This run uses the ASAP7 PDK with modified .lib files. The gates' delay, capacitance and power values were changed, so the results differ from those of the original ASAP7. The other PDK files (.lef, .gds, wire RC) are unchanged.

File: config.mk
export PLATFORM = asap7
export DESIGN_NAME = rsp_buff
export DESIGN_NICKNAME = d
export VERILOG_FILES = /design/src/rtl/rsp_buff.sv
export SDC_FILE = /design/constraint.sdc
export NUM_CORES = 1
export LEC_CHECK = 0
export ABC_AREA = 1
export BC_NLDM_LIB_FILES = /design/modified/asap7sc7p5t_AO_RVT_FF_nldm_211120.lib /design/modified/asap7sc7p5t_INVBUF_RVT_FF_nldm_220122.lib /design/modified/asap7sc7p5t_OA_RVT_FF_nldm_211120.lib /design/modified/asap7sc7p5t_SIMPLE_RVT_FF_nldm_211120.lib /design/modified/asap7sc7p5t_SEQ_RVT_FF_nldm_220123.lib
export BUFFER_PORTS_ARGS = -buffer_cell BUFx2_ASAP7_75t_R
export CORE_MARGIN = 1
export CORE_UTILIZATION = 54
export CORNER = BC
export DETAILED_ROUTE_END_ITERATION = 8
export GPL_TIMING_DRIVEN = 0
export PLACE_DENSITY_LB_ADDON = 0.1
export SLEW_MARGIN = 25
export SYNTH_ARGS = -nofsm -noshare
export SYNTH_HDL_FRONTEND = slang
export SYNTH_SLANG_ARGS = --single-unit
File: constraint.sdc
# times in ps, capacitances in fF
create_clock -name clk -period 300 [get_ports clk]
set_clock_uncertainty 10 [all_clocks]
set_input_delay 15 -clock clk [delete_from_list [all_inputs] [get_ports clk]]
set_output_delay 15 -clock clk [all_outputs]
set_load 2 [all_outputs]
File: src/rtl/rsp_buff.sv
// Response buffer: ENT_NUM-deep FIFO filled by ctrl, drained one word per AXI read.
// Define RSP_BUFF_STATUS_EN to make reads with addr[3:2]==2'b01 return the fill count.
module rsp_buff #(
    parameter int unsigned DATA_WIDTH = 32,
    parameter int unsigned ADDR_WIDTH = 32,
    parameter int unsigned ENT_NUM    = 4,
    parameter logic [1:0]  RSP_REGION = 2'b01,
    parameter int unsigned WAIT_MAX   = 255
) (
    input  logic                  clk,
    input  logic                  rst,
    input  logic                  ctrl_rsp_buff_vld,
    input  logic [DATA_WIDTH-1:0] ctrl_rsp_buff_data,
    output logic                  rsp_buff_ctrl_rdy,
    input  logic                  axi_rd_vld,
    input  logic [ADDR_WIDTH-1:0] axi_rd_addr,
    input  logic [1:0]            axi_rd_region,
    output logic                  axi_rd_busy,
    output logic                  axi_rd_done,
    output logic [DATA_WIDTH-1:0] axi_rd_data,
    output logic                  axi_rd_err
);

    localparam int unsigned PTR_W = (ENT_NUM > 1) ? $clog2(ENT_NUM) : 1;
    localparam int unsigned CNT_W = $clog2(ENT_NUM + 1);
    localparam int unsigned TMR_W = (WAIT_MAX > 0) ? $clog2(WAIT_MAX + 1) : 1;

    localparam logic [PTR_W-1:0] PTR_LAST = PTR_W'(ENT_NUM - 1);
    localparam logic [CNT_W-1:0] CNT_FULL = CNT_W'(ENT_NUM);
    localparam logic [TMR_W-1:0] TMR_LAST = TMR_W'(WAIT_MAX);

    typedef enum logic [1:0] {
        StIdle,
        StWait,
        StResp
    } state_e;

    state_e                  state_q, state_d;
    logic [TMR_W-1:0]        timer_q, timer_d;
    logic [PTR_W-1:0]        wr_ptr_q, wr_ptr_d;
    logic [PTR_W-1:0]        rd_ptr_q, rd_ptr_d;
    logic [CNT_W-1:0]        count_q, count_d;
    logic [DATA_WIDTH-1:0]   data_q, data_d;
    logic                    err_q, err_d;
    logic                    done_q, done_d;
    logic [DATA_WIDTH-1:0]   mem_q [ENT_NUM];

    logic push;
    logic pop;
    logic not_full;
    logic not_empty;
    logic rd_qual;
    logic is_status;
    logic unused_addr;

    assign not_full  = (count_q != CNT_FULL);
    assign not_empty = (count_q != '0);
    assign push      = ctrl_rsp_buff_vld & not_full;
    assign rd_qual   = axi_rd_vld & (axi_rd_region == RSP_REGION) & (state_q == StIdle);

    // Only addr[3:2] matters, and only with the status feature built in.
    assign unused_addr = ^axi_rd_addr;

`ifdef RSP_BUFF_STATUS_EN
    assign is_status = (axi_rd_addr[3:2] == 2'b01);
`else
    assign is_status = 1'b0;
`endif

    // Read FSM; pop is asserted in the cycle the head entry is latched.
    always_comb begin
        state_d = state_q;
        timer_d = timer_q;
        data_d  = data_q;
        err_d   = err_q;
        done_d  = 1'b0;
        pop     = 1'b0;
        case (state_q)
            StIdle: begin
                if (rd_qual) begin
                    if (is_status) begin
                        data_d  = DATA_WIDTH'(count_q);
                        err_d   = 1'b0;
                        state_d = StResp;
                    end else if (not_empty) begin
                        pop     = 1'b1;
                        data_d  = mem_q[rd_ptr_q];
                        err_d   = 1'b0;
                        state_d = StResp;
                    end else begin
                        timer_d = '0;
                        state_d = StWait;
                    end
                end
            end
            StWait: begin
                if (not_empty) begin
                    pop     = 1'b1;
                    data_d  = mem_q[rd_ptr_q];
                    err_d   = 1'b0;
                    state_d = StResp;
                end else if (timer_q == TMR_LAST) begin
                    data_d  = '0;
                    err_d   = 1'b1;
                    state_d = StResp;
                end else begin
                    timer_d = timer_q + TMR_W'(1);
                end
            end
            StResp: begin
                done_d  = 1'b1;
                state_d = StIdle;
            end
            default: begin
                state_d = StIdle;
            end
        endcase
    end

    always_comb begin
        wr_ptr_d = wr_ptr_q;
        rd_ptr_d = rd_ptr_q;
        count_d  = count_q;
        if (push) begin
            wr_ptr_d = (wr_ptr_q == PTR_LAST) ? '0 : wr_ptr_q + PTR_W'(1);
        end
        if (pop) begin
            rd_ptr_d = (rd_ptr_q == PTR_LAST) ? '0 : rd_ptr_q + PTR_W'(1);
        end
        case ({push, pop})
            2'b10:   count_d = count_q + CNT_W'(1);
            2'b01:   count_d = count_q - CNT_W'(1);
            default: count_d = count_q;
        endcase
    end

    always_ff @(posedge clk) begin
        if (rst) begin
            state_q  <= StIdle;
            timer_q  <= '0;
            wr_ptr_q <= '0;
            rd_ptr_q <= '0;
            count_q  <= '0;
            data_q   <= '0;
            err_q    <= 1'b0;
            done_q   <= 1'b0;
        end else begin
            state_q  <= state_d;
            timer_q  <= timer_d;
            wr_ptr_q <= wr_ptr_d;
            rd_ptr_q <= rd_ptr_d;
            count_q  <= count_d;
            data_q   <= data_d;
            err_q    <= err_d;
            done_q   <= done_d;
        end
    end

    // Storage needs no reset: pointers and count define which entries are live.
    always_ff @(posedge clk) begin
        if (push) begin
            mem_q[wr_ptr_q] <= ctrl_rsp_buff_data;
        end
    end

    assign rsp_buff_ctrl_rdy = not_full;
    assign axi_rd_busy       = (state_q != StIdle);
    assign axi_rd_done       = done_q;
    assign axi_rd_data       = data_q;
    assign axi_rd_err        = err_q;

endmodule
File: asap7_excerpts/config.mk
# Some lines of asap7/config.mk
# The design's config.mk overrides what is set with ?=.
export DONT_USE_CELLS          = *x1p*_ASAP7* *xp*_ASAP7*
export DONT_USE_CELLS          += SDF* ICG*
export IO_PLACER_H             ?= M4
export IO_PLACER_V             ?= M5
export PLACE_DENSITY ?= 0.60
export MIN_ROUTING_LAYER       ?= M2
export MIN_CLK_ROUTING_LAYER   ?= M4
export MAX_ROUTING_LAYER       ?= M7
File: asap7_excerpts/tech.lef
# Some lines of asap7/lef/asap7_tech_1x_201209.lef
LAYER M1
  TYPE ROUTING ;
  DIRECTION VERTICAL ;
  PITCH 0.036 ;
  WIDTH 0.018 ;
END M1
LAYER M2
  TYPE ROUTING ;
  DIRECTION HORIZONTAL ;
  WIDTH 0.018 ;
  PITCH 0.045 0.036 ;
END M2
LAYER M3
  TYPE ROUTING ;
  DIRECTION VERTICAL ;
  PITCH 0.036 ;
  WIDTH 0.018 ;
END M3
LAYER M4
  TYPE ROUTING ;
  DIRECTION HORIZONTAL ;
  PITCH 0.048 ;
  WIDTH 0.024 ;
END M4
LAYER M5
  TYPE ROUTING ;
  DIRECTION VERTICAL ;
  PITCH 0.048 ;
  WIDTH 0.024 ;
END M5
LAYER M6
  TYPE ROUTING ;
  DIRECTION HORIZONTAL ;
  PITCH 0.064 ;
  WIDTH 0.032 ;
END M6
LAYER M7
  TYPE ROUTING ;
  DIRECTION VERTICAL ;
  PITCH 0.064 ;
  WIDTH 0.032 ;
  TYPE ROUTING ;
  DIRECTION VERTICAL ;
END M7
# Some lines of asap7/lef/asap7sc7p5t_28_R_1x_220121a.lef
SITE asap7sc7p5t
  CLASS CORE ;
  SIZE 0.054 BY 0.270 ;
END asap7sc7p5t
File: asap7_excerpts/setRC.tcl
# Some lines of asap7/setRC.tcl
# Resistance in kohm and capacitance in fF, per um of wire. Final timing uses extracted values instead.
set_layer_rc -layer M2 -resistance 4.62311E-02 -capacitance 1.84542E-01
set_layer_rc -layer M3 -resistance 3.63251E-02 -capacitance 1.53955E-01
set_layer_rc -layer M4 -resistance 2.03083E-02 -capacitance 1.89434E-01
set_layer_rc -layer M5 -resistance 1.93005E-02 -capacitance 1.71593E-01
set_layer_rc -layer M6 -resistance 1.18619E-02 -capacitance 1.76146E-01
set_layer_rc -layer M7 -resistance 1.25311E-02 -capacitance 1.47030E-01
set_wire_rc -signal -resistance 3.23151E-02 -capacitance 1.73323E-01
set_wire_rc -clock -resistance 5.13971E-02 -capacitance 1.44549E-01
File: asap7_excerpts/modified/cells.lib
/* modified .lib: these are not the original PDK's values */
/* Excerpt of the modified library that the flow read. Cells: for some kinds of gate, the type with
   the most instances after synthesis of run 1. Some cells of the worst setup path after layout of
   run 1 are included. Some of that path's arcs have their delay table, with only the index points
   near the path's slews and loads. Where several tables fit an arc's edges, the slowest sets its
   delay; tables that set no delay on this path are left out. The other tables are samples, cut to
   their first index points. Units and nominal conditions, the same in each file, are given once.
   Everything else is left out. */
/* /design/modified/asap7sc7p5t_AO_RVT_FF_nldm_211120.lib (modified) */
library (asap7sc7p5t_AO_RVT_FF_nldm_211120) {
  delay_model : table_lookup;
  capacitive_load_unit (1,ff);
  leakage_power_unit : "1pW";
  time_unit : "1ps";
  voltage_unit : "1V";
  nom_voltage : 0.77;
  lu_table_template (delay_template_7x7_x1) {
    variable_1 : input_net_transition;
    variable_2 : total_output_net_capacitance;
  }
  cell (AO21x1_ASAP7_75t_R) {
    area : 0.08748;
    leakage_power () {
      value : 45.1083;
    }
    pin (Y) {
      direction : output;
      function : "(A1 * A2) + (B)";
    }
    pin (A1) {
      direction : input;
      capacitance : 0.81221;
    }
    pin (A2) {
      direction : input;
      capacitance : 0.830767;
    }
    pin (B) {
      direction : input;
      capacitance : 0.831147;
    }
  }
  cell (AO21x2_ASAP7_75t_R) {
    area : 0.10206;
    pin (Y) {
      direction : output;
      function : "(A1 * A2) + (B)";
      timing () {
        related_pin : "B";
        timing_sense : positive_unate;
        timing_type : combinational;
        when : "(!A1 * A2)";
        cell_rise (delay_template_7x7_x1) {
          index_1 ("5, 10, 20");
          index_2 ("1.44, 2.88, 5.76");
          values ( \
            "16.4333, 19.579, 25.2175", \
            "18.6206, 21.7638, 27.4061", \
            "22.2072, 25.3888, 31.049" \
          );
        }
      }
    }
    pin (A1) {
      direction : input;
      capacitance : 0.811722;
    }
    pin (A2) {
      direction : input;
      capacitance : 0.832581;
    }
    pin (B) {
      direction : input;
      capacitance : 0.832912;
    }
  }
}
/* /design/modified/asap7sc7p5t_INVBUF_RVT_FF_nldm_220122.lib (modified) */
library (asap7sc7p5t_INVBUF_RVT_FF_nldm_211120) {
  lu_table_template (delay_template_7x7_x1) {
    variable_1 : input_net_transition;
    variable_2 : total_output_net_capacitance;
  }
  cell (BUFx2_ASAP7_75t_R) {
    area : 0.0729;
    leakage_power () {
      value : 77.411;
    }
    pin (Y) {
      direction : output;
      function : "A";
    }
    pin (A) {
      direction : input;
      capacitance : 0.744384;
    }
  }
  cell (BUFx6f_ASAP7_75t_R) {
    area : 0.1458;
    pin (Y) {
      direction : output;
      function : "A";
      timing () {
        related_pin : "A";
        timing_sense : positive_unate;
        timing_type : combinational;
        cell_rise (delay_template_7x7_x1) {
          index_1 ("10, 20");
          index_2 ("5.76, 11.52");
          values ( \
            "18.49, 22.2173", \
            "21.7601, 25.5036" \
          );
        }
      }
    }
    pin (A) {
      direction : input;
      capacitance : 1.71978;
    }
  }
  cell (INVx1_ASAP7_75t_R) {
    area : 0.04374;
    leakage_power () {
      value : 15.6558;
    }
    pin (Y) {
      direction : output;
      function : "!A";
    }
    pin (A) {
      direction : input;
      capacitance : 0.629019;
    }
  }
  cell (INVx5_ASAP7_75t_R) {
    area : 0.10206;
    pin (Y) {
      direction : output;
      function : "!A";
      timing () {
        related_pin : "A";
        timing_sense : negative_unate;
        timing_type : combinational;
        cell_rise (delay_template_7x7_x1) {
          index_1 ("10, 20");
          index_2 ("2.88, 5.76, 11.52, 23.04");
          values ( \
            "6.96169, 9.2584, 12.9407, 20.2184", \
            "9.08324, 12.1393, 16.8116, 24.2704" \
          );
        }
      }
    }
    pin (A) {
      direction : input;
      capacitance : 2.97015;
    }
  }
}
/* /design/modified/asap7sc7p5t_OA_RVT_FF_nldm_211120.lib (modified) */
library (asap7sc7p5t_OA_RVT_FF_nldm_211120) {
  lu_table_template (delay_template_7x7_x1) {
    variable_1 : input_net_transition;
    variable_2 : total_output_net_capacitance;
  }
  power_lut_template (power_template_7x7_x1) {
    variable_1 : input_transition_time;
    variable_2 : total_output_net_capacitance;
  }
  cell (OAI21x1_ASAP7_75t_R) {
    area : 0.11664;
    leakage_power () {
      value : 72.3439;
    }
    pin (Y) {
      direction : output;
      function : "(!A1 * !A2) + (!B)";
      timing () {
        related_pin : "A1";
        timing_sense : negative_unate;
        timing_type : combinational;
        cell_rise (delay_template_7x7_x1) {
          index_1 ("5, 10");
          index_2 ("0.72, 1.44");
          values ( \
            "8.99644, 11.2572", \
            "10.7728, 12.9982" \
          );
        }
      }
      internal_power () {
        related_pin : "B";
        when : "(!A1 * A2)";
        rise_power (power_template_7x7_x1) {
          index_1 ("5, 10");
          index_2 ("0.72, 1.44, 2.88");
          values ( \
            "0.506614, 0.51641, 0.530034", \
            "0.494878, 0.500789, 0.513279" \
          );
        }
      }
    }
    pin (A1) {
      direction : input;
      capacitance : 1.59858;
    }
    pin (A2) {
      direction : input;
      capacitance : 1.39181;
    }
    pin (B) {
      direction : input;
      capacitance : 1.77877;
    }
  }
}
/* /design/modified/asap7sc7p5t_SIMPLE_RVT_FF_nldm_211120.lib (modified) */
library (asap7sc7p5t_SIMPLE_RVT_FF_nldm_250407) {
  lu_table_template (delay_template_7x7) {
    variable_1 : input_net_transition;
    variable_2 : total_output_net_capacitance;
  }
  power_lut_template (power_template_7x7) {
    variable_1 : input_transition_time;
    variable_2 : total_output_net_capacitance;
  }
  cell (AND2x2_ASAP7_75t_R) {
    area : 0.08748;
    pin (Y) {
      direction : output;
      function : "(A * B)";
      timing () {
        related_pin : "A";
        timing_sense : positive_unate;
        timing_type : combinational;
        cell_rise (delay_template_7x7) {
          index_1 ("10, 20, 40");
          index_2 ("1.44, 2.88");
          values ( \
            "15.3255, 17.7832", \
            "17.0369, 19.5076", \
            "19.4983, 22.0178" \
          );
        }
      }
    }
    pin (A) {
      direction : input;
      capacitance : 0.548561;
    }
    pin (B) {
      direction : input;
      capacitance : 0.559701;
    }
  }
  cell (AND3x1_ASAP7_75t_R) {
    area : 0.08748;
    cell_leakage_power : 45.1376;
    leakage_power () {
      value : 45.1376;
    }
    pin (Y) {
      direction : output;
      function : "(A * B * C)";
    }
    pin (A) {
      direction : input;
      capacitance : 0.633722;
    }
    pin (B) {
      direction : input;
      capacitance : 0.594074;
    }
    pin (C) {
      direction : input;
      capacitance : 0.626054;
    }
  }
  cell (NAND2x1_ASAP7_75t_R) {
    area : 0.08748;
    cell_leakage_power : 46.0044;
    leakage_power () {
      value : 46.0044;
    }
    pin (Y) {
      direction : output;
      function : "(!A) + (!B)";
      internal_power () {
        related_pin : "B";
        rise_power (power_template_7x7) {
          index_1 ("5, 10");
          index_2 ("0.72, 1.44, 2.88");
          values ( \
            "0.222733, 0.243519, 0.262538", \
            "0.203146, 0.22118, 0.242156" \
          );
        }
      }
    }
    pin (A) {
      direction : input;
      capacitance : 1.24083;
    }
    pin (B) {
      direction : input;
      capacitance : 1.24263;
    }
  }
  cell (NAND2x2_ASAP7_75t_R) {
    area : 0.1458;
    pin (Y) {
      direction : output;
      function : "(!A) + (!B)";
      timing () {
        related_pin : "B";
        timing_sense : negative_unate;
        timing_type : combinational;
        cell_rise (delay_template_7x7) {
          index_1 ("5, 10, 20, 40");
          index_2 ("2.88, 5.76");
          values ( \
            "9.54001, 14.0494", \
            "11.3473, 15.8782", \
            "14.6502, 19.6823", \
            "19.3264, 25.9316" \
          );
        }
      }
    }
    pin (A) {
      direction : input;
      capacitance : 2.41395;
    }
    pin (B) {
      direction : input;
      capacitance : 2.55502;
    }
  }
  cell (NOR2x1_ASAP7_75t_R) {
    area : 0.08748;
    cell_leakage_power : 20.6428;
    leakage_power () {
      value : 20.6428;
    }
    pin (Y) {
      direction : output;
      function : "(!A * !B)";
      timing () {
        related_pin : "A";
        timing_sense : negative_unate;
        timing_type : combinational;
        cell_rise (delay_template_7x7) {
          index_1 ("5, 10");
          index_2 ("0.72, 1.44, 2.88");
          values ( \
            "9.33562, 11.9348, 17.0185", \
            "11.0125, 13.6947, 18.8038" \
          );
        }
      }
    }
    pin (A) {
      direction : input;
      capacitance : 1.49253;
    }
    pin (B) {
      direction : input;
      capacitance : 1.51274;
    }
  }
  cell (OR3x1_ASAP7_75t_R) {
    area : 0.08748;
    cell_leakage_power : 42.956;
    leakage_power () {
      value : 42.956;
    }
    pin (Y) {
      direction : output;
      function : "(A) + (B) + (C)";
      timing () {
        related_pin : "B";
        timing_sense : positive_unate;
        timing_type : combinational;
        cell_fall (delay_template_7x7) {
          index_1 ("20, 40");
          index_2 ("0.72, 1.44");
          values ( \
            "35.5102, 39.5482", \
            "41.0603, 45.2311" \
          );
        }
      }
    }
    pin (A) {
      direction : input;
      capacitance : 0.679843;
    }
    pin (B) {
      direction : input;
      capacitance : 0.637714;
    }
    pin (C) {
      direction : input;
      capacitance : 0.672119;
    }
  }
  cell (XOR2x2_ASAP7_75t_R) {
    area : 0.16038;
    cell_leakage_power : 127.753;
    leakage_power () {
      value : 127.753;
    }
    pin (Y) {
      direction : output;
      function : "(A * !B) + (!A * B)";
      timing () {
        related_pin : "A";
        timing_sense : non_unate;
        timing_type : combinational;
        cell_rise (delay_template_7x7) {
          index_1 ("5, 10");
          index_2 ("1.44, 2.88, 5.76");
          values ( \
            "26.9915, 30.0124, 35.1547", \
            "28.7061, 31.7317, 36.873" \
          );
        }
      }
    }
    pin (A) {
      direction : input;
      capacitance : 0.896243;
    }
    pin (B) {
      direction : input;
      capacitance : 0.973566;
    }
  }
}
/* /design/modified/asap7sc7p5t_SEQ_RVT_FF_nldm_220123.lib (modified) */
library (asap7sc7p5t_SEQ_RVT_FF_nldm_220123) {
  lu_table_template (delay_template_7x7) {
    variable_1 : input_net_transition;
    variable_2 : total_output_net_capacitance;
  }
  power_lut_template (passive_power_template_7x1) {
    variable_1 : input_transition_time;
  }
  cell (DFFHQNx1_ASAP7_75t_R) {
    area : 0.2916;
    leakage_power () {
      value : 137.135;
    }
    pin (QN) {
      direction : output;
      function : "IQN";
    }
    pin (CLK) {
      direction : input;
      capacitance : 0.50113;
      internal_power () {
        when : "(!D * !QN)";
        fall_power (passive_power_template_7x1) {
          index_1 ("5, 10, 20");
          values ( \
            "0.905123, 0.897817, 0.891314" \
          );
        }
      }
    }
    pin (D) {
      direction : input;
      capacitance : 0.596496;
    }
    ff (IQN,IQNN) {
      clocked_on : "CLK";
      next_state : "!D";
    }
  }
  cell (DFFHQNx2_ASAP7_75t_R) {
    area : 0.30618;
    pin (QN) {
      direction : output;
      function : "IQN";
      timing () {
        related_pin : "CLK";
        timing_sense : non_unate;
        timing_type : rising_edge;
        cell_fall (delay_template_7x7) {
          index_1 ("5, 10, 20");
          index_2 ("1.44, 2.88, 5.76");
          values ( \
            "58.2661, 64.2318, 73.7539", \
            "60.5225, 66.4845, 76.0094", \
            "64.5145, 70.4754, 79.9992" \
          );
        }
      }
    }
    pin (CLK) {
      direction : input;
      capacitance : 0.501081;
    }
    pin (D) {
      direction : input;
      capacitance : 0.596691;
    }
    ff (IQN,IQNN) {
      clocked_on : "CLK";
      next_state : "!D";
    }
  }
}
Results with the modified .lib:
### After elaboration in Yosys (flattened, before gate mapping)

Memories as Yosys holds them, arrays and structs flattened. A register that Yosys moved wholly into a read port is not among the register bits.
Index checks and enable logic that the tools add are counted.

* multiplexer cells: 31
* reductions and logical operators: 8
* bitwise logic cells: 3
* add/subtract/negate cells: 5
* equal/unequal tests: 15

Operators by type and width (count)
* 32-bit 2-to-1 mux: 4
* 32-bit one-hot mux with 2 select lines: 1
* 8-bit 2-to-1 mux: 4
* 2-bit 2-to-1 mux: 8
* 8-bit one-hot mux with 2 select lines: 1
* 2-bit inequality test, second input constant: 5
* 1-bit 2-to-1 mux: 9
* 8-bit by 1-bit adder with 8-bit output, second input constant: 1
* 2-bit == test, second input constant: 4
* 8-bit == test, second input constant: 1
* 2-bit by 1-bit == test with 1-bit output, second input constant: 3
* 3-bit inequality test, second input constant: 2
* 3-bit one-hot mux with 2 select lines: 1
* 2-bit nonzero test: 3
* 5-bit AND reduction: 1
* 2-bit by 1-bit adder with 2-bit output, second input constant: 2
* 1-bit one-hot mux with 2 select lines: 2
* 2-bit one-hot mux with 2 select lines: 1
* 4-bit AND reduction: 1
* 3-bit by 1-bit adder with 3-bit output, second input constant: 1
* 1-bit bitwise AND: 3
* 3-bit nonzero test: 1
* 3-bit by 1-bit subtractor with 3-bit output, second input constant: 1
* 2-bit zero test: 1
* 2-bit AND reduction: 1

* memories: 1
* input port bits: 70
* logic and storage cells: 71
* output and inout bits: 36
* register bits after elaboration: 51
* bits in writable memories: 128

Memory list
* mem_q: depth 4, width 32, read ports 1, clocked after memory_dff 1, write ports 1, line 46 `logic [DATA_WIDTH-1:0] mem_q [ENT_NUM];`

### Depth between registers and ports, before layout

Gate-level depths: netlist of run 1.

* depth in word-level cells: 7
* mapped depth: 9
* mapped depth without buffers: 9

### Least setup slack after synthesis of run 1

Ideal clock, no wire load.

* kind: flip-flop to flip-flop
* start: register state_q[0]
* end: register data_q[0], in the netlist axi_rd_data[0]
* library setup time: 22.3 ps
* cell stages (with the launch flop): 9
* path slack: 6.2 ps
* data arrival time: 261.5 ps
* buffers on the path: 1
* required time: 267.7 ps
* clock period less this slack: 293.8 ps
* cell sequence: DFFHQNx1 -> OAI21x1 -> INVx1 -> NAND2x1 -> INVx2 -> AOI21x1 -> BUFx6f -> NAND3x1 -> AND3x1

* word-level cells in the longest chain between the ends: 4
* elaborated cells on any way between the ends: 9
* classes of those cells: 4 x eq/ne; 1 x mux; 1 x bitwise; 3 x reduce/logical

Ends and longest elaborated chain
* from (decl): line 38 `state_e state_q, state_d;`
* from (signal assigned): line 139 `state_q <= StIdle;`
* from (signal assigned): line 148 `state_q <= state_d;`
* 2-bit zero test: line 59, 78
* 1-bit bitwise AND: line 59 `assign rd_qual = axi_rd_vld & (axi_rd_region == RSP_REGION) & (state_q == StIdle);`
* 2-bit inequality test (no source line)
* 4-bit AND reduction (no source line)
* to (signal assigned): line 153 `data_q <= data_d;`
* to (decl): line 43 `logic [DATA_WIDTH-1:0] data_q, data_d;`

Parallel ways exist; a longest one is shown, timed or not.
A chain may end at the register's enable or synchronous reset.

### Worst setup path in the final report of run 1

* start: register count_q[1]
* end: memory mem_q[3][14]

* word-level cells in the longest chain between the ends: 4

Ends and longest elaborated chain
* from (decl): line 42 `logic [CNT_W-1:0] count_q, count_d;`
* from (signal assigned): line 152 `count_q <= count_d;`
* 3-bit inequality test: line 56 `assign not_full = (count_q != CNT_FULL);`
* 1-bit bitwise AND: line 58 `assign push = ctrl_rsp_buff_vld & not_full;`
* 1-bit 2-to-1 mux: line 161 `if (push) begin`
* 1-bit 2-to-1 mux (not written as such): line 162 `mem_q[wr_ptr_q] <= ctrl_rsp_buff_data;`
* to (decl): line 46

Every way passes these cells.

### Cells and area after synthesis of run 1, for the excerpt's cell types

Instances and area
* DFFHQNx1: count 181, area 52.780 um2
* NAND2x1: count 120, area 10.498 um2
* INVx1: count 119, area 5.205 um2
* OAI21x1: count 72, area 8.398 um2
* NOR2x1: count 70, area 6.124 um2
* AO21x1: count 61, area 5.336 um2
* AND3x1: count 55, area 4.811 um2
* AND2x2: count 46, area 4.024 um2
* AO21x2: count 38, area 3.878 um2
* BUFx2: count 30, area 2.187 um2
* BUFx6f: count 13, area 1.895 um2
* XOR2x2: count 3, area 0.481 um2
* NAND2x2: count 2, area 0.292 um2
* OR3x1: count 2, area 0.175 um2
* INVx5: count 1, area 0.102 um2
* other types (13): count 180, area 22.555 um2
* total: count 993, area 128.741 um2

### Worst setup path after layout of run 1, arc by arc

Loads are pin plus wire capacitance. Wire resistance can move a delay away from a plain table lookup.

* kind: flip-flop to flip-flop
* clock arrival at the launching flip-flop: 91.4 ps

Arc by arc
* DFFHQNx2: arc CLK to QN, edges rise to fall, wire delay to the input 0.0 ps, slew at the input 18.9 ps, fanout 4, load capacitance 4.40 fF, cell delay 74.8 ps, arrival at the output 166.2 ps
* AND2x4: arc A to Y, edges fall to fall, wire delay to the input 0.6 ps, slew at the input 38.2 ps, fanout 3, load capacitance 4.88 fF, cell delay 24.8 ps, arrival at the output 191.6 ps
* NAND2x2: arc B to Y, edges fall to rise, wire delay to the input 0.5 ps, slew at the input 11.2 ps, fanout 2, load capacitance 3.42 fF, cell delay 12.5 ps, arrival at the output 204.6 ps
* NAND2x2: arc B to Y, edges rise to fall, wire delay to the input 0.2 ps, slew at the input 20.4 ps, fanout 5, load capacitance 6.99 fF, cell delay 16.6 ps, arrival at the output 221.4 ps
* OR3x1: arc B to Y, edges fall to fall, wire delay to the input 2.3 ps, slew at the input 26.0 ps, fanout 1, load capacitance 1.05 fF, cell delay 39.0 ps, arrival at the output 262.7 ps
* BUFx5: arc A to Y, edges fall to fall, wire delay to the input 0.1 ps, slew at the input 17.3 ps, fanout 7, load capacitance 9.07 fF, cell delay 30.8 ps, arrival at the output 293.6 ps
* INVx5: arc A to Y, edges fall to rise, wire delay to the input 0.6 ps, slew at the input 18.9 ps, fanout 5, load capacitance 6.90 fF, cell delay 12.5 ps, arrival at the output 306.8 ps
* BUFx6f: arc A to Y, edges rise to rise, wire delay to the input 0.4 ps, slew at the input 16.0 ps, fanout 10, load capacitance 9.31 fF, cell delay 21.1 ps, arrival at the output 328.2 ps
* AND2x2: arc A to Y, edges rise to rise, wire delay to the input 3.7 ps, slew at the input 21.2 ps, fanout 1, load capacitance 0.91 fF, cell delay 16.3 ps, arrival at the output 348.2 ps
* AO21x2: arc B to Y, edges rise to rise, wire delay to the input 0.1 ps, slew at the input 6.9 ps, fanout 1, load capacitance 0.64 fF, cell delay 15.5 ps, arrival at the output 363.8 ps

* data arrival time: 363.8 ps
* required time: 367.7 ps
* path slack: 3.9 ps

Results with the modified .lib:
==> summary.md, run 1 <==
| Metric | Value |
|---|---|
| Crit path top cell by count | NAND2x2 |
| DRT Pass-1 Iters | 4 |
| Slowest Stage Delay on Critical Path | 75 ps |
| Nets | 1344 |
| Routed wire length | 2690 um |
| # IOs | 106 |
| Syn_area_per_cell | 0.130 um2 |
| Vias in the first global route | 8591 |
| CP Cell Sequence | AND2x4, NAND2x2, NAND2x2, OR3x1, BUFx5, INVx5, BUFx6f, AND2x2, AO21x2 |
| Slowest-stage cell, CP | DFFHQNx2 |
| WP depth | 9 |
| Overflow after GRT | 0 |
| Initial DRC Count | 167 |
| # fillers | 1228 |
| Crit-path leading delay family | simple AND/OR/NAND/NOR gates |
| CORE AREA | 233 um2 |
| Avg WL per Cell | 1.92 um |
| Initial Utilization | 55.3% |
| Clock transition at path regs | 19 ps |
| Final ANT Viol Nets | 0 |
| Die height | 17.4 um |
| Share of cells above drive strength 1 | 44.7% |
| Num CTS Buffers | 17 |
| Final min period | 296 ps |
| CP Class | flip-flop to flip-flop |
| Final cell count without fillers | 1399 |
| Via Count | 9244 |
| Syn Nets | 1063 |
| Routed length on M2 | 1120 um |
| CTS sink cnt | 181 |
| Post-DP HPWL | 1790 um |
| Routed M4 length | 197 um |
| Port bufs | 73 |
| Vias per std cell | 6.61 |
| Min-Delay Path Class | primary input to flip-flop |
| CTS root buffer | BUFx4 |
| Worst setup EP type | flip-flop |
| Mapped cell area | 129 um2 |
| Worst hold path depth | 6 |
| Die footprint | 304 um2 |
| Commonest non-fill, non-tap cell in the layout | BUFx2 |
| Pleak | 80.8 nW |
| Worst EP required | 368 ps |
| Final Hold Viols | 0 |
| CTS Buffer Depth | 2 |
| CP arrival | 364 ps |
| VDD IR max | 7.49 mV |
| Final Max Slew Viols | 0 |
| Achievable frequency | 3.38 GHz |
| Worst-Margin Slew | 102 ps |
| Critical Path Start Type | flip-flop |
| Ys Warns | 1 |
| Most frequent cells in the layout | BUFx2, DFFHQNx1, NAND2x1 |
| # Max-Cap Violations | 0 |
| Skew-Pair Late Insertion Delay | 92 ps |
| Setup violators final | 0 |
| CP bufs+invs | 3 |
| Rel. slew slack | 68.2% |
| First-pass GRT wire length | 4250 um |
| CTS tree | done |
| Post-layout util | 68.0% |
| Cell depth of the worst flop-to-flop path | 9 |
| DRC Markers | 0 |
| Antenna diodes | 0 |
| Std cell rows | 56 |
| Global Route Usage Sum | 10.9% |
| Final Cycle Share | 98.7% |
| Yosys cell types | 28 |
| Gpl congestion | 0.544 |
| Area Overhead vs Synth | 22.9% |
| Wire length on M3 | 1320 um |
| Die X | 17.4 um |
| Largest net degree at the start of global routing | 19 |
| RSZ-0062 raised after global routing | true |
| Status | finished clean |
| Htree depth | 4 |
| Pwr dens | 22700 mW/mm2 |
| Top layer in use | M5 |
| Yosys reg bits | 181 |
| Mapped Cells | 993 |
| Sequential area share after synthesis | 41.0% |
| Maximum fanout along the worst path | 10 |
| Placed cell count | 1178 |
## state kept, by name, summed over array words and instances (netlist names), named ones only
name and count:
axi_rd_err 1, mem_q 128, wr_ptr_q 2, state_q 2, axi_rd_done 1, count_q 3, rd_ptr_q 2, timer_q 8
axi_rd_data 32
## metrics by stage
stage / setup WS, ps / hold WS, ps / instance area [um2] / TNS, ps / total power [mW]
floorplan: 6.21 / -2.81 / 129 / 0 / 2.72
global placement: -21.9 / 16.9 / 137 / -458 / 2.84
detailed placement: -21.6 / 17.1 / 137 / -466 / 2.85
CTS: 1.21 / 0.872 / 157 / 0 / 3.57
global route: -1.40 / 3.31 / 158 / -6.93 / 3.68
finish: 3.91 / 4.97 / 158 / 0 / 3.59
## synthesized netlist by cell type (all sizes together)
cell	n	share of area (%)
AND2	49	3.5
AND3	55	3.7
AND4	3	0.24
AO21	99	7.2
AOI21	2	0.18
BUF	71	6.4
DFFHQN	181	41
INV	125	4.4
NAND2	122	8.4
NAND3	33	4.1
NOR2	71	4.9
OA21	41	3.3
OA211	64	5.8
OAI21	72	6.5
OR3	2	0.14
XOR2	3	0.37
## cell type report
| type | instances | area, um2 | area share, % |
|---|---|---|---|
| well taps | 112 | 3.27 | 2.06 |
| flip-flops and latches | 181 | 52.8 | 33.4 |
| plain buffers | 71 | 8.43 | 5.33 |
| inverters | 125 | 5.66 | 3.58 |
| clock buffers | 19 | 3.60 | 2.28 |
| repair buffers | 262 | 19.3 | 12.2 |
| multi-input cells | 616 | 62.1 | 39.2 |
| clock inverters | 13 | 3.06 | 1.94 |
## cell families (layout without fill, tap and decap cells)
group	count (synthesis)	count (layout)	share of synthesized area, %
flip-flops	181	181	41.0
AO/OA/AOI/OAI	278	278	22.9
AND/OR/NAND/NOR	335	335	24.9
XOR/XNOR	3	3	0.374
buffers and inverters	196	490	10.8
## worst register-to-register path, delay by kind of cell (launching register included)
family,cells,stage delay [ps]
flops,1,75
simple gates,5,117
compound gates,1,16
buf+inv,3,66
## final timing paths
kind	from	to	slack, ps
setup / recovery	count_q[1]	mem_q[3][14]	4
hold reg to reg	rd_ptr_q[1]	flip-flop	48
hold / removal	ctrl_rsp_buff_data[14]	mem_q[2][14]	5
setup reg to reg	count_q[1]	mem_q[3][14]	4
## where the power goes
part	total (mW)	internal [mW]	switching, mW	leakage [nW]
registers	1.81	1.62	0.185	25.9
clock network	0.725	0.316	0.409	3.65
logic	1.06	0.506	0.552	51.3
## routing by layer
metal,vias up,GRT usage [%]
M1,3794,-
M2,5003,26.4
M3,387,22.3
M4,60,2.16
M5,0,2.29
M6,0,0
M7,-,0
## what timing repair did
action / 4_1_cts / 5_1_grt
endpoints found under the setup margin: 29 / 119
pin swaps: 0 / 4
setup buffers: 0 / 13
hold buffers: 176 / 0
gates resized for setup: 5 / 8
hold endpoints to repair: 178 / 0
Power figures use the tool's default switching activity.
==> run 2, diff against run 1 <==
--- a/config.mk
+++ b/config.mk
@@ -9,10 +9,12 @@
 export BC_NLDM_LIB_FILES = /design/modified/asap7sc7p5t_AO_RVT_FF_nldm_211120.lib /design/modified/asap7sc7p5t_INVBUF_RVT_FF_nldm_220122.lib /design/modified/asap7sc7p5t_OA_RVT_FF_nldm_211120.lib /design/modified/asap7sc7p5t_SIMPLE_RVT_FF_nldm_211120.lib /design/modified/asap7sc7p5t_SEQ_RVT_FF_nldm_220123.lib
 export BUFFER_PORTS_ARGS = -buffer_cell BUFx2_ASAP7_75t_R
 export CORE_MARGIN = 1
-export CORE_UTILIZATION = 54
+export CORE_UTILIZATION = 45
 export CORNER = BC
+export CTS_BUF_LIST = BUFx4_ASAP7_75t_R BUFx8_ASAP7_75t_R
 export DETAILED_ROUTE_END_ITERATION = 8
 export GPL_TIMING_DRIVEN = 0
+export MAX_ROUTING_LAYER = M5
 export PLACE_DENSITY_LB_ADDON = 0.1
 export SLEW_MARGIN = 25
 export SYNTH_ARGS = -nofsm -noshare
Results with the modified .lib:
==> summary.md, run 2 (same netlist as run 1, synthesis figures left out) <==
| Metric | Value |
|---|---|
| Gpl congestion | 0.565 (was 0.544) |
| Clock Power Share | 17.8% (was 20.2%) |
| Sw power | 1.08 mW (was 1.15 mW) |
| CP arrival | 355 ps (was 364 ps) |
| Critical Path Start Type | flip-flop (unchanged) |
| DRC Markers | 0 (unchanged) |
| Htree depth | 4 (unchanged) |
| Post-layout util | 54.8% (was 68.0%) |
| Vias per std cell | 6.53 (was 6.61) |
| Die X | 18.9 um (was 17.4 um) |
| Skew-Pair Late Insertion Delay | 86 ps (was 92 ps) |
| Maximum fanout along the worst path | 10 (unchanged) |
| Routed wire length | 2710 um (was 2690 um) |
| Post-route cell area | 154 um2 (was 158 um2) |
| Critical Path Start | count_q[1] (unchanged) |
| Pleak | 79.0 nW (was 80.8 nW) |
| Vias in the first global route | 8291 (was 8591) |
| Gate power share | 30.1% (was 29.5%) |
| Global Route Usage Sum | 12.1% (was 10.9%) |
| Status | finished clean (unchanged) |
| Final Hold Viols | 0 (unchanged) |
| CTS sink cnt | 181 (unchanged) |
| Hold_ws | 2.38 ps (was 4.97 ps) |
| Worst-Margin Slew | 82.9 ps (was 102 ps) |
| Via Count | 9021 (was 9244) |
| Final ANT Viol Nets | 0 (unchanged) |
| CTS tree | done (unchanged) |
| Most frequent cells in the layout | BUFx2, DFFHQNx1, NAND2x1 (unchanged) |
| Overall power | 3.47 mW (was 3.59 mW) |
| Commonest non-fill, non-tap cell in the layout | BUFx2 (unchanged) |
| Overflow after GRT | 0 (unchanged) |
| Clock transition at path regs | 21 ps (was 19 ps) |
| Final Cycle Share | 97.8% (was 98.7%) |
| Final min period | 293 ps (was 296 ps) |
| Final Max Slew Viols | 0 (unchanged) |
| CTS root buffer | BUFx4 (unchanged) |
| Fin Setup TNS | 0 ps (unchanged) |
| Reg-to-reg critical path startpoint | count_q[1] (unchanged) |
| Port bufs | 73 (unchanged) |
| Routed M4 length | 173 um (was 197 um) |
| # IOs | 106 (unchanged) |
| DRT Pass-1 Iters | 4 (unchanged) |
| Largest net degree at the start of global routing | 17 (was 19) |
| CORE AREA | 282 um2 (was 233 um2) |
| Nets | 1315 (was 1344) |
| Setup violators final | 0 (unchanged) |
| Initial DRC Count | 154 (was 167) |
| Cell internal pwr | 2.40 mW (was 2.45 mW) |
| Num CTS Buffers | 17 (unchanged) |
| # Max-Cap Violations | 0 (unchanged) |
| VDD IR max | 6.07 mV (was 7.49 mV) |
| CP Class | flip-flop to flip-flop (unchanged) |
| Min-Delay Path Class | primary input to flip-flop (unchanged) |
| Max FFs per register | 128 (unchanged) |
| Rel. slew slack | 74.1% (was 68.2%) |
| Hold_sp | ctrl_rsp_buff_data[1] (was ctrl_rsp_buff_data[14]) |
| First-pass GRT wire length | 4230 um (was 4250 um) |
| Initial Utilization | 45.6% (was 55.3%) |
| Std cell rows | 62 (was 56) |
| Area Overhead vs Synth | 20.0% (was 22.9%) |
| Worst EP required | 362 ps (was 368 ps) |
| Sequential share of power | 52.1% (was 50.4%) |
| Worst setup EP type | flip-flop (unchanged) |
| Placed cell area | 138 um2 (was 137 um2) |
| # fillers | 1542 (was 1228) |
| Share of cells above drive strength 1 | 43.3% (was 44.7%) |
| Post-DP HPWL | 1870 um (was 1790 um) |
| Die footprint | 358 um2 (was 304 um2) |
| Antenna diodes | 0 (unchanged) |
| Pwr dens | 22500 mW/mm2 (was 22700 mW/mm2) |
| Wire length on M3 | 1310 um (was 1320 um) |
| Die height | 18.9 um (was 17.4 um) |
| Routed length on M2 | 1180 um (was 1120 um) |
| Sw frac | 31.0% (was 31.9%) |
| Reg with most FFs | mem_q (unchanged) |
| Achievable frequency | 3.41 GHz (was 3.38 GHz) |
| Avg WL per Cell | 1.96 um (was 1.92 um) |
| CTS Buffer Depth | 2 (unchanged) |
==> run 2: what timing repair did <==
item                                    CTS  global route
hold buffers                            151             0
gates resized for setup                   4            10
endpoints found under the setup margin   29           103
endpoints found under the hold margin   178             0
pin swaps                                 0             2
setup buffers                             1             8
==> run 2: worst paths after layout <==
kind | endpoint | slack, ps | depth (start not counted)
setup / recovery | mem_q[3][16] | 7 | 9
hold / removal | mem_q[2][1] | 2 | 6
setup reg to reg | mem_q[3][16] | 7 | 9
hold reg to reg | flip-flop | 49 | 1
==> run 2: power by group through the flow <==
stage | clock network, mW | logic, mW | registers, mW
final | 0.619 | 1.05 | 1.81
after global routing | 0.650 | 1.10 | 1.82
after global placement | 0 | 0.991 | 1.85
after floorplan | 0 | 0.879 | 1.84
after detailed placement | 0 | 0.995 | 1.85
after CTS | 0.626 | 1.04 | 1.81
==> run 2: stage by stage <==
stage / setup WS (ps) / instances
5_1_grt: -0.298 / 1382
3_3_place_gp: -24.7 / 1190
6_report: 6.66 / 1382
2_1_floorplan: 6.21 / 993
3_5_place_dp: -25.0 / 1190
4_1_cts: 1.28 / 1374
==> run 2: cell type report <==
type	instances	area, um2	share of cell area (%)
Multi-Input combinational cell	616	62.1	40.2
Sequential cell	181	52.8	34.2
Clock inverter	11	1.12	0.727
Tap cell	124	3.62	2.34
Clock buffer	21	3.60	2.33
Inverter	125	5.66	3.66
Buffer	71	8.46	5.47
Timing Repair Buffer	233	17.1	11.1
==> run 2: critical path, cell delays in order (launching register included) <==
cell and delay, ps:
DFFHQNx2 75, AND2x4 25, NAND2x2 13, NAND2x2 17
OR3x1 39, BUFx5 30, INVx5 12, BUFx6f 22
AND2x2 16, AO21x2 16
==> run 2: per-layer routing <==
layer | GRT usage, % | vias to the layer above | share of wire, %
M3 | 18.8 | 355 | 48
M1 | - | 3736 | -
M5 | 1.82 | 0 | 1.7
M4 | 2.04 | 54 | 6.4
M6 | - | 0 | 0
M2 | 22.6 | 4876 | 44
M7 | - | - | 0
==> run 3, diff against run 2 <==
--- a/config.mk
+++ b/config.mk
@@ -9,7 +9,7 @@
 export BC_NLDM_LIB_FILES = /design/modified/asap7sc7p5t_AO_RVT_FF_nldm_211120.lib /design/modified/asap7sc7p5t_INVBUF_RVT_FF_nldm_220122.lib /design/modified/asap7sc7p5t_OA_RVT_FF_nldm_211120.lib /design/modified/asap7sc7p5t_SIMPLE_RVT_FF_nldm_211120.lib /design/modified/asap7sc7p5t_SEQ_RVT_FF_nldm_220123.lib
 export BUFFER_PORTS_ARGS = -buffer_cell BUFx2_ASAP7_75t_R
 export CORE_MARGIN = 1
-export CORE_UTILIZATION = 45
+export CORE_UTILIZATION = 55
 export CORNER = BC
 export CTS_BUF_LIST = BUFx4_ASAP7_75t_R BUFx8_ASAP7_75t_R
 export DETAILED_ROUTE_END_ITERATION = 8
Results with the modified .lib:
==> summary.md, run 3 (same netlist as run 1, synthesis figures left out) <==
| Metric | Value |
|---|---|
| Status | finished clean (unchanged) |
| Std cell rows | 56 (was 62) |
| CP Cell Sequence | INVx1, NAND2x2, NAND2x2, OR3x1, BUFx6f, BUFx12f, NAND2x1, OA21x2 (was AND2x4, NAND2x2, NAND2x2, OR3x1, BUFx5, INVx5, BUFx6f, AND2x2, AO21x2) |
| Crit-path leading delay family | simple AND/OR/NAND/NOR gates (unchanged) |
| Min-Delay Path Class | primary input to flip-flop (unchanged) |
| Skew-Pair Late Insertion Delay | 84 ps (was 86 ps) |
| Achievable frequency | 3.39 GHz (was 3.41 GHz) |
| Worst-Margin Slew | 84.3 ps (was 82.9 ps) |
| CP bufs+invs | 3 (unchanged) |
| Maximum fanout along the worst path | 10 (unchanged) |
| Wire length on M3 | 1220 um (was 1310 um) |
| DRT Pass-1 Iters | 4 (unchanged) |
| Gpl congestion | 0.621 (was 0.565) |
| Vias per std cell | 6.61 (was 6.53) |
| Final min period | 295 ps (was 293 ps) |
| Slowest Stage Delay on Critical Path | 67 ps (was 75 ps) |
| Num CTS Buffers | 17 (unchanged) |
| Most frequent cells in the layout | BUFx2, DFFHQNx1, INVx1, NAND2x1, OAI21x1 (was BUFx2, DFFHQNx1, NAND2x1) |
| Global Route Usage Sum | 13.8% (was 12.1%) |
| # IOs | 106 (unchanged) |
| Area of the multi-input gates | 62.1 um2 (unchanged) |
| Initial Utilization | 55.9% (was 45.6%) |
| CTS Buffer Depth | 2 (unchanged) |
| Commonest non-fill, non-tap cell in the layout | BUFx2 (unchanged) |
| Avg WL per Cell | 1.91 um (was 1.96 um) |
| Reg-to-reg critical path startpoint | count_q[2] (was count_q[1]) |
| Pleak | 78.0 nW (was 79.0 nW) |
| # fillers | 1319 (was 1542) |
| Port bufs | 73 (unchanged) |
| Share of cells above drive strength 1 | 42.8% (was 43.3%) |
| Slowest-stage cell, CP | DFFHQNx1 (was DFFHQNx2) |
| Reg2Reg Capture Point | mem_q[2][8] (was mem_q[3][16]) |
| Nets | 1307 (was 1315) |
| Pwr dens | 22400 mW/mm2 (was 22500 mW/mm2) |
| CTS root buffer | BUFx4 (unchanged) |
| Cell depth of the worst flop-to-flop path | 8 (was 9) |
| Overall power | 3.44 mW (was 3.47 mW) |
| Crit path top cell by count | NAND2x2 (unchanged) |
| Overflow after GRT | 0 (unchanged) |
| Post-route cell area | 153 um2 (was 154 um2) |
| Storage element area | 52.8 um2 (unchanged) |
| Via Count | 8993 (was 9021) |
| Antenna diodes | 0 (unchanged) |
| Worst hold path depth | 6 (unchanged) |
| Final Cycle Share | 98.2% (was 97.8%) |
| Rel. slew slack | 73.6% (was 74.1%) |
| Setup violators final | 0 (unchanged) |
| Die footprint | 299 um2 (was 358 um2) |
| Die X | 17.3 um (was 18.9 um) |
| Reg with most FFs | mem_q (unchanged) |
| Die height | 17.3 um (was 18.9 um) |
| Worst setup EP type | flip-flop (unchanged) |
| Final Max Slew Viols | 0 (unchanged) |
| Post-layout util | 66.7% (was 54.8%) |
| CTS tree | done (unchanged) |
| Area Overhead vs Synth | 19.2% (was 20.0%) |
| Final ANT Viol Nets | 0 (unchanged) |
| Post-DP HPWL | 1770 um (was 1870 um) |
| Critical Path Start Type | flip-flop (unchanged) |
| CP Class | flip-flop to flip-flop (unchanged) |
| Max FFs per register | 128 (unchanged) |
| First-pass GRT wire length | 4080 um (was 4230 um) |
| CP arrival | 357 ps (was 355 ps) |
| Internal reg-to-reg setup slack | 5 ps (was 7 ps) |
| VDD IR max | 6.32 mV (was 6.07 mV) |
| Routed M4 length | 200 um (was 173 um) |
| Htree depth | 4 (unchanged) |
| WHS Endpoint | mem_q[2][24] (was mem_q[2][1]) |
| Largest net degree at the start of global routing | 17 (unchanged) |
| Placed cell count | 1178 (was 1190) |
| CTS sink cnt | 181 (unchanged) |
| Placed cell area | 137 um2 (was 138 um2) |
| Hold_sp | ctrl_rsp_buff_data[24] (was ctrl_rsp_buff_data[1]) |
| Clock transition at path regs | 21 ps (about the same) |
| CORE AREA | 230 um2 (was 282 um2) |
| # Max-Cap Violations | 0 (unchanged) |
| Initial DRC Count | 111 (was 154) |
| Vias in the first global route | 8240 (was 8291) |
| Routed wire length | 2590 um (was 2710 um) |
| DRC Markers | 0 (unchanged) |
| Worst EP required | 362 ps (about the same) |
| Final Hold Viols | 0 (unchanged) |
| Routed length on M2 | 1110 um (was 1180 um) |
| Fin Setup TNS | 0 ps (unchanged) |
| Final cell count without fillers | 1361 (was 1382) |
run 3: cell types whose count changed in the layout (fill, tap and decap cells not counted):
cell	before	now
BUFx2	252	245
BUFx8	20	16
INVx3	7	3
BUFx6f	16	14
CKINVDCx5p33	0	2
INVx1	118	120
BUFx3	22	23
INVx4	3	4
INVx5	2	3
INVx6	0	1
run 3: per-stage QoR:
stage | hold WS [ps] | setup slack, ps
CTS | 0.490 | 0.721
finish | 3.34 | 5.42
detailed placement | 15.8 | -23.2
global placement | 16.5 | -23.6
floorplan | -2.81 | 6.21
global route | 0.760 | -0.444
run 3: layer usage:
metal  vias to the layer above  GRT usage [%]  share of wire (%)
M5                           0           2.44                2.2
M1                        3719              -                  -
M6                           0              -                  0
M3                         439           20.9                 47
M2                        4782           26.5                 43
M7                           -              -                  0
M4                          53           1.98                7.7
run 3: what timing repair did:
| item | CTS | global route |
|---|---|---|
| cloned | 1 | 0 |
| hold buffers | 142 | 2 |
| hold endpoints to repair | 178 | 2 |
| setup endpoints to repair | 29 | 85 |
| gates resized for setup | 4 | 3 |
| pin swaps | 0 | 1 |
| setup buffers | 1 | 6 |
run 3: power by group:
group,switching (mW),total (mW),internal [mW]
combinational,0.548,1.04,0.494
clock,0.358,0.594,0.235
sequential,0.183,1.81,1.62
total,1.09,3.44,2.35
run 3: worst register-to-register path, stage by stage, from the launching register on:
cell and delay, ps:
DFFHQNx1 67, INVx1 24, NAND2x2 21, NAND2x2 17, OR3x1 45, BUFx6f 31
BUFx12f 34, NAND2x1 15, OA21x2 21
run 3: cell type report:
cell class,count,share of cell area (%)
multi-input cells,616,40.5
flip-flops and latches,181,34.4
repair buffers,225,10.8
plain buffers,71,5.40
inverters,125,3.67
well taps,112,2.13
clock buffers,17,1.89
clock inverters,14,1.24
run 3: how the worst max path moves through the flow:
stage,startpoint,to,cells past startpoint
2_1_floorplan,state_q[0],axi_rd_data[0],8
3_3_place_gp,state_q[0],axi_rd_data[4],8
3_5_place_dp,state_q[0],axi_rd_data[4],8
4_1_cts,state_q[1],axi_rd_data[8],7
5_1_grt,count_q[0],axi_rd_data[8],7
6_report,count_q[2],mem_q[2][8],8
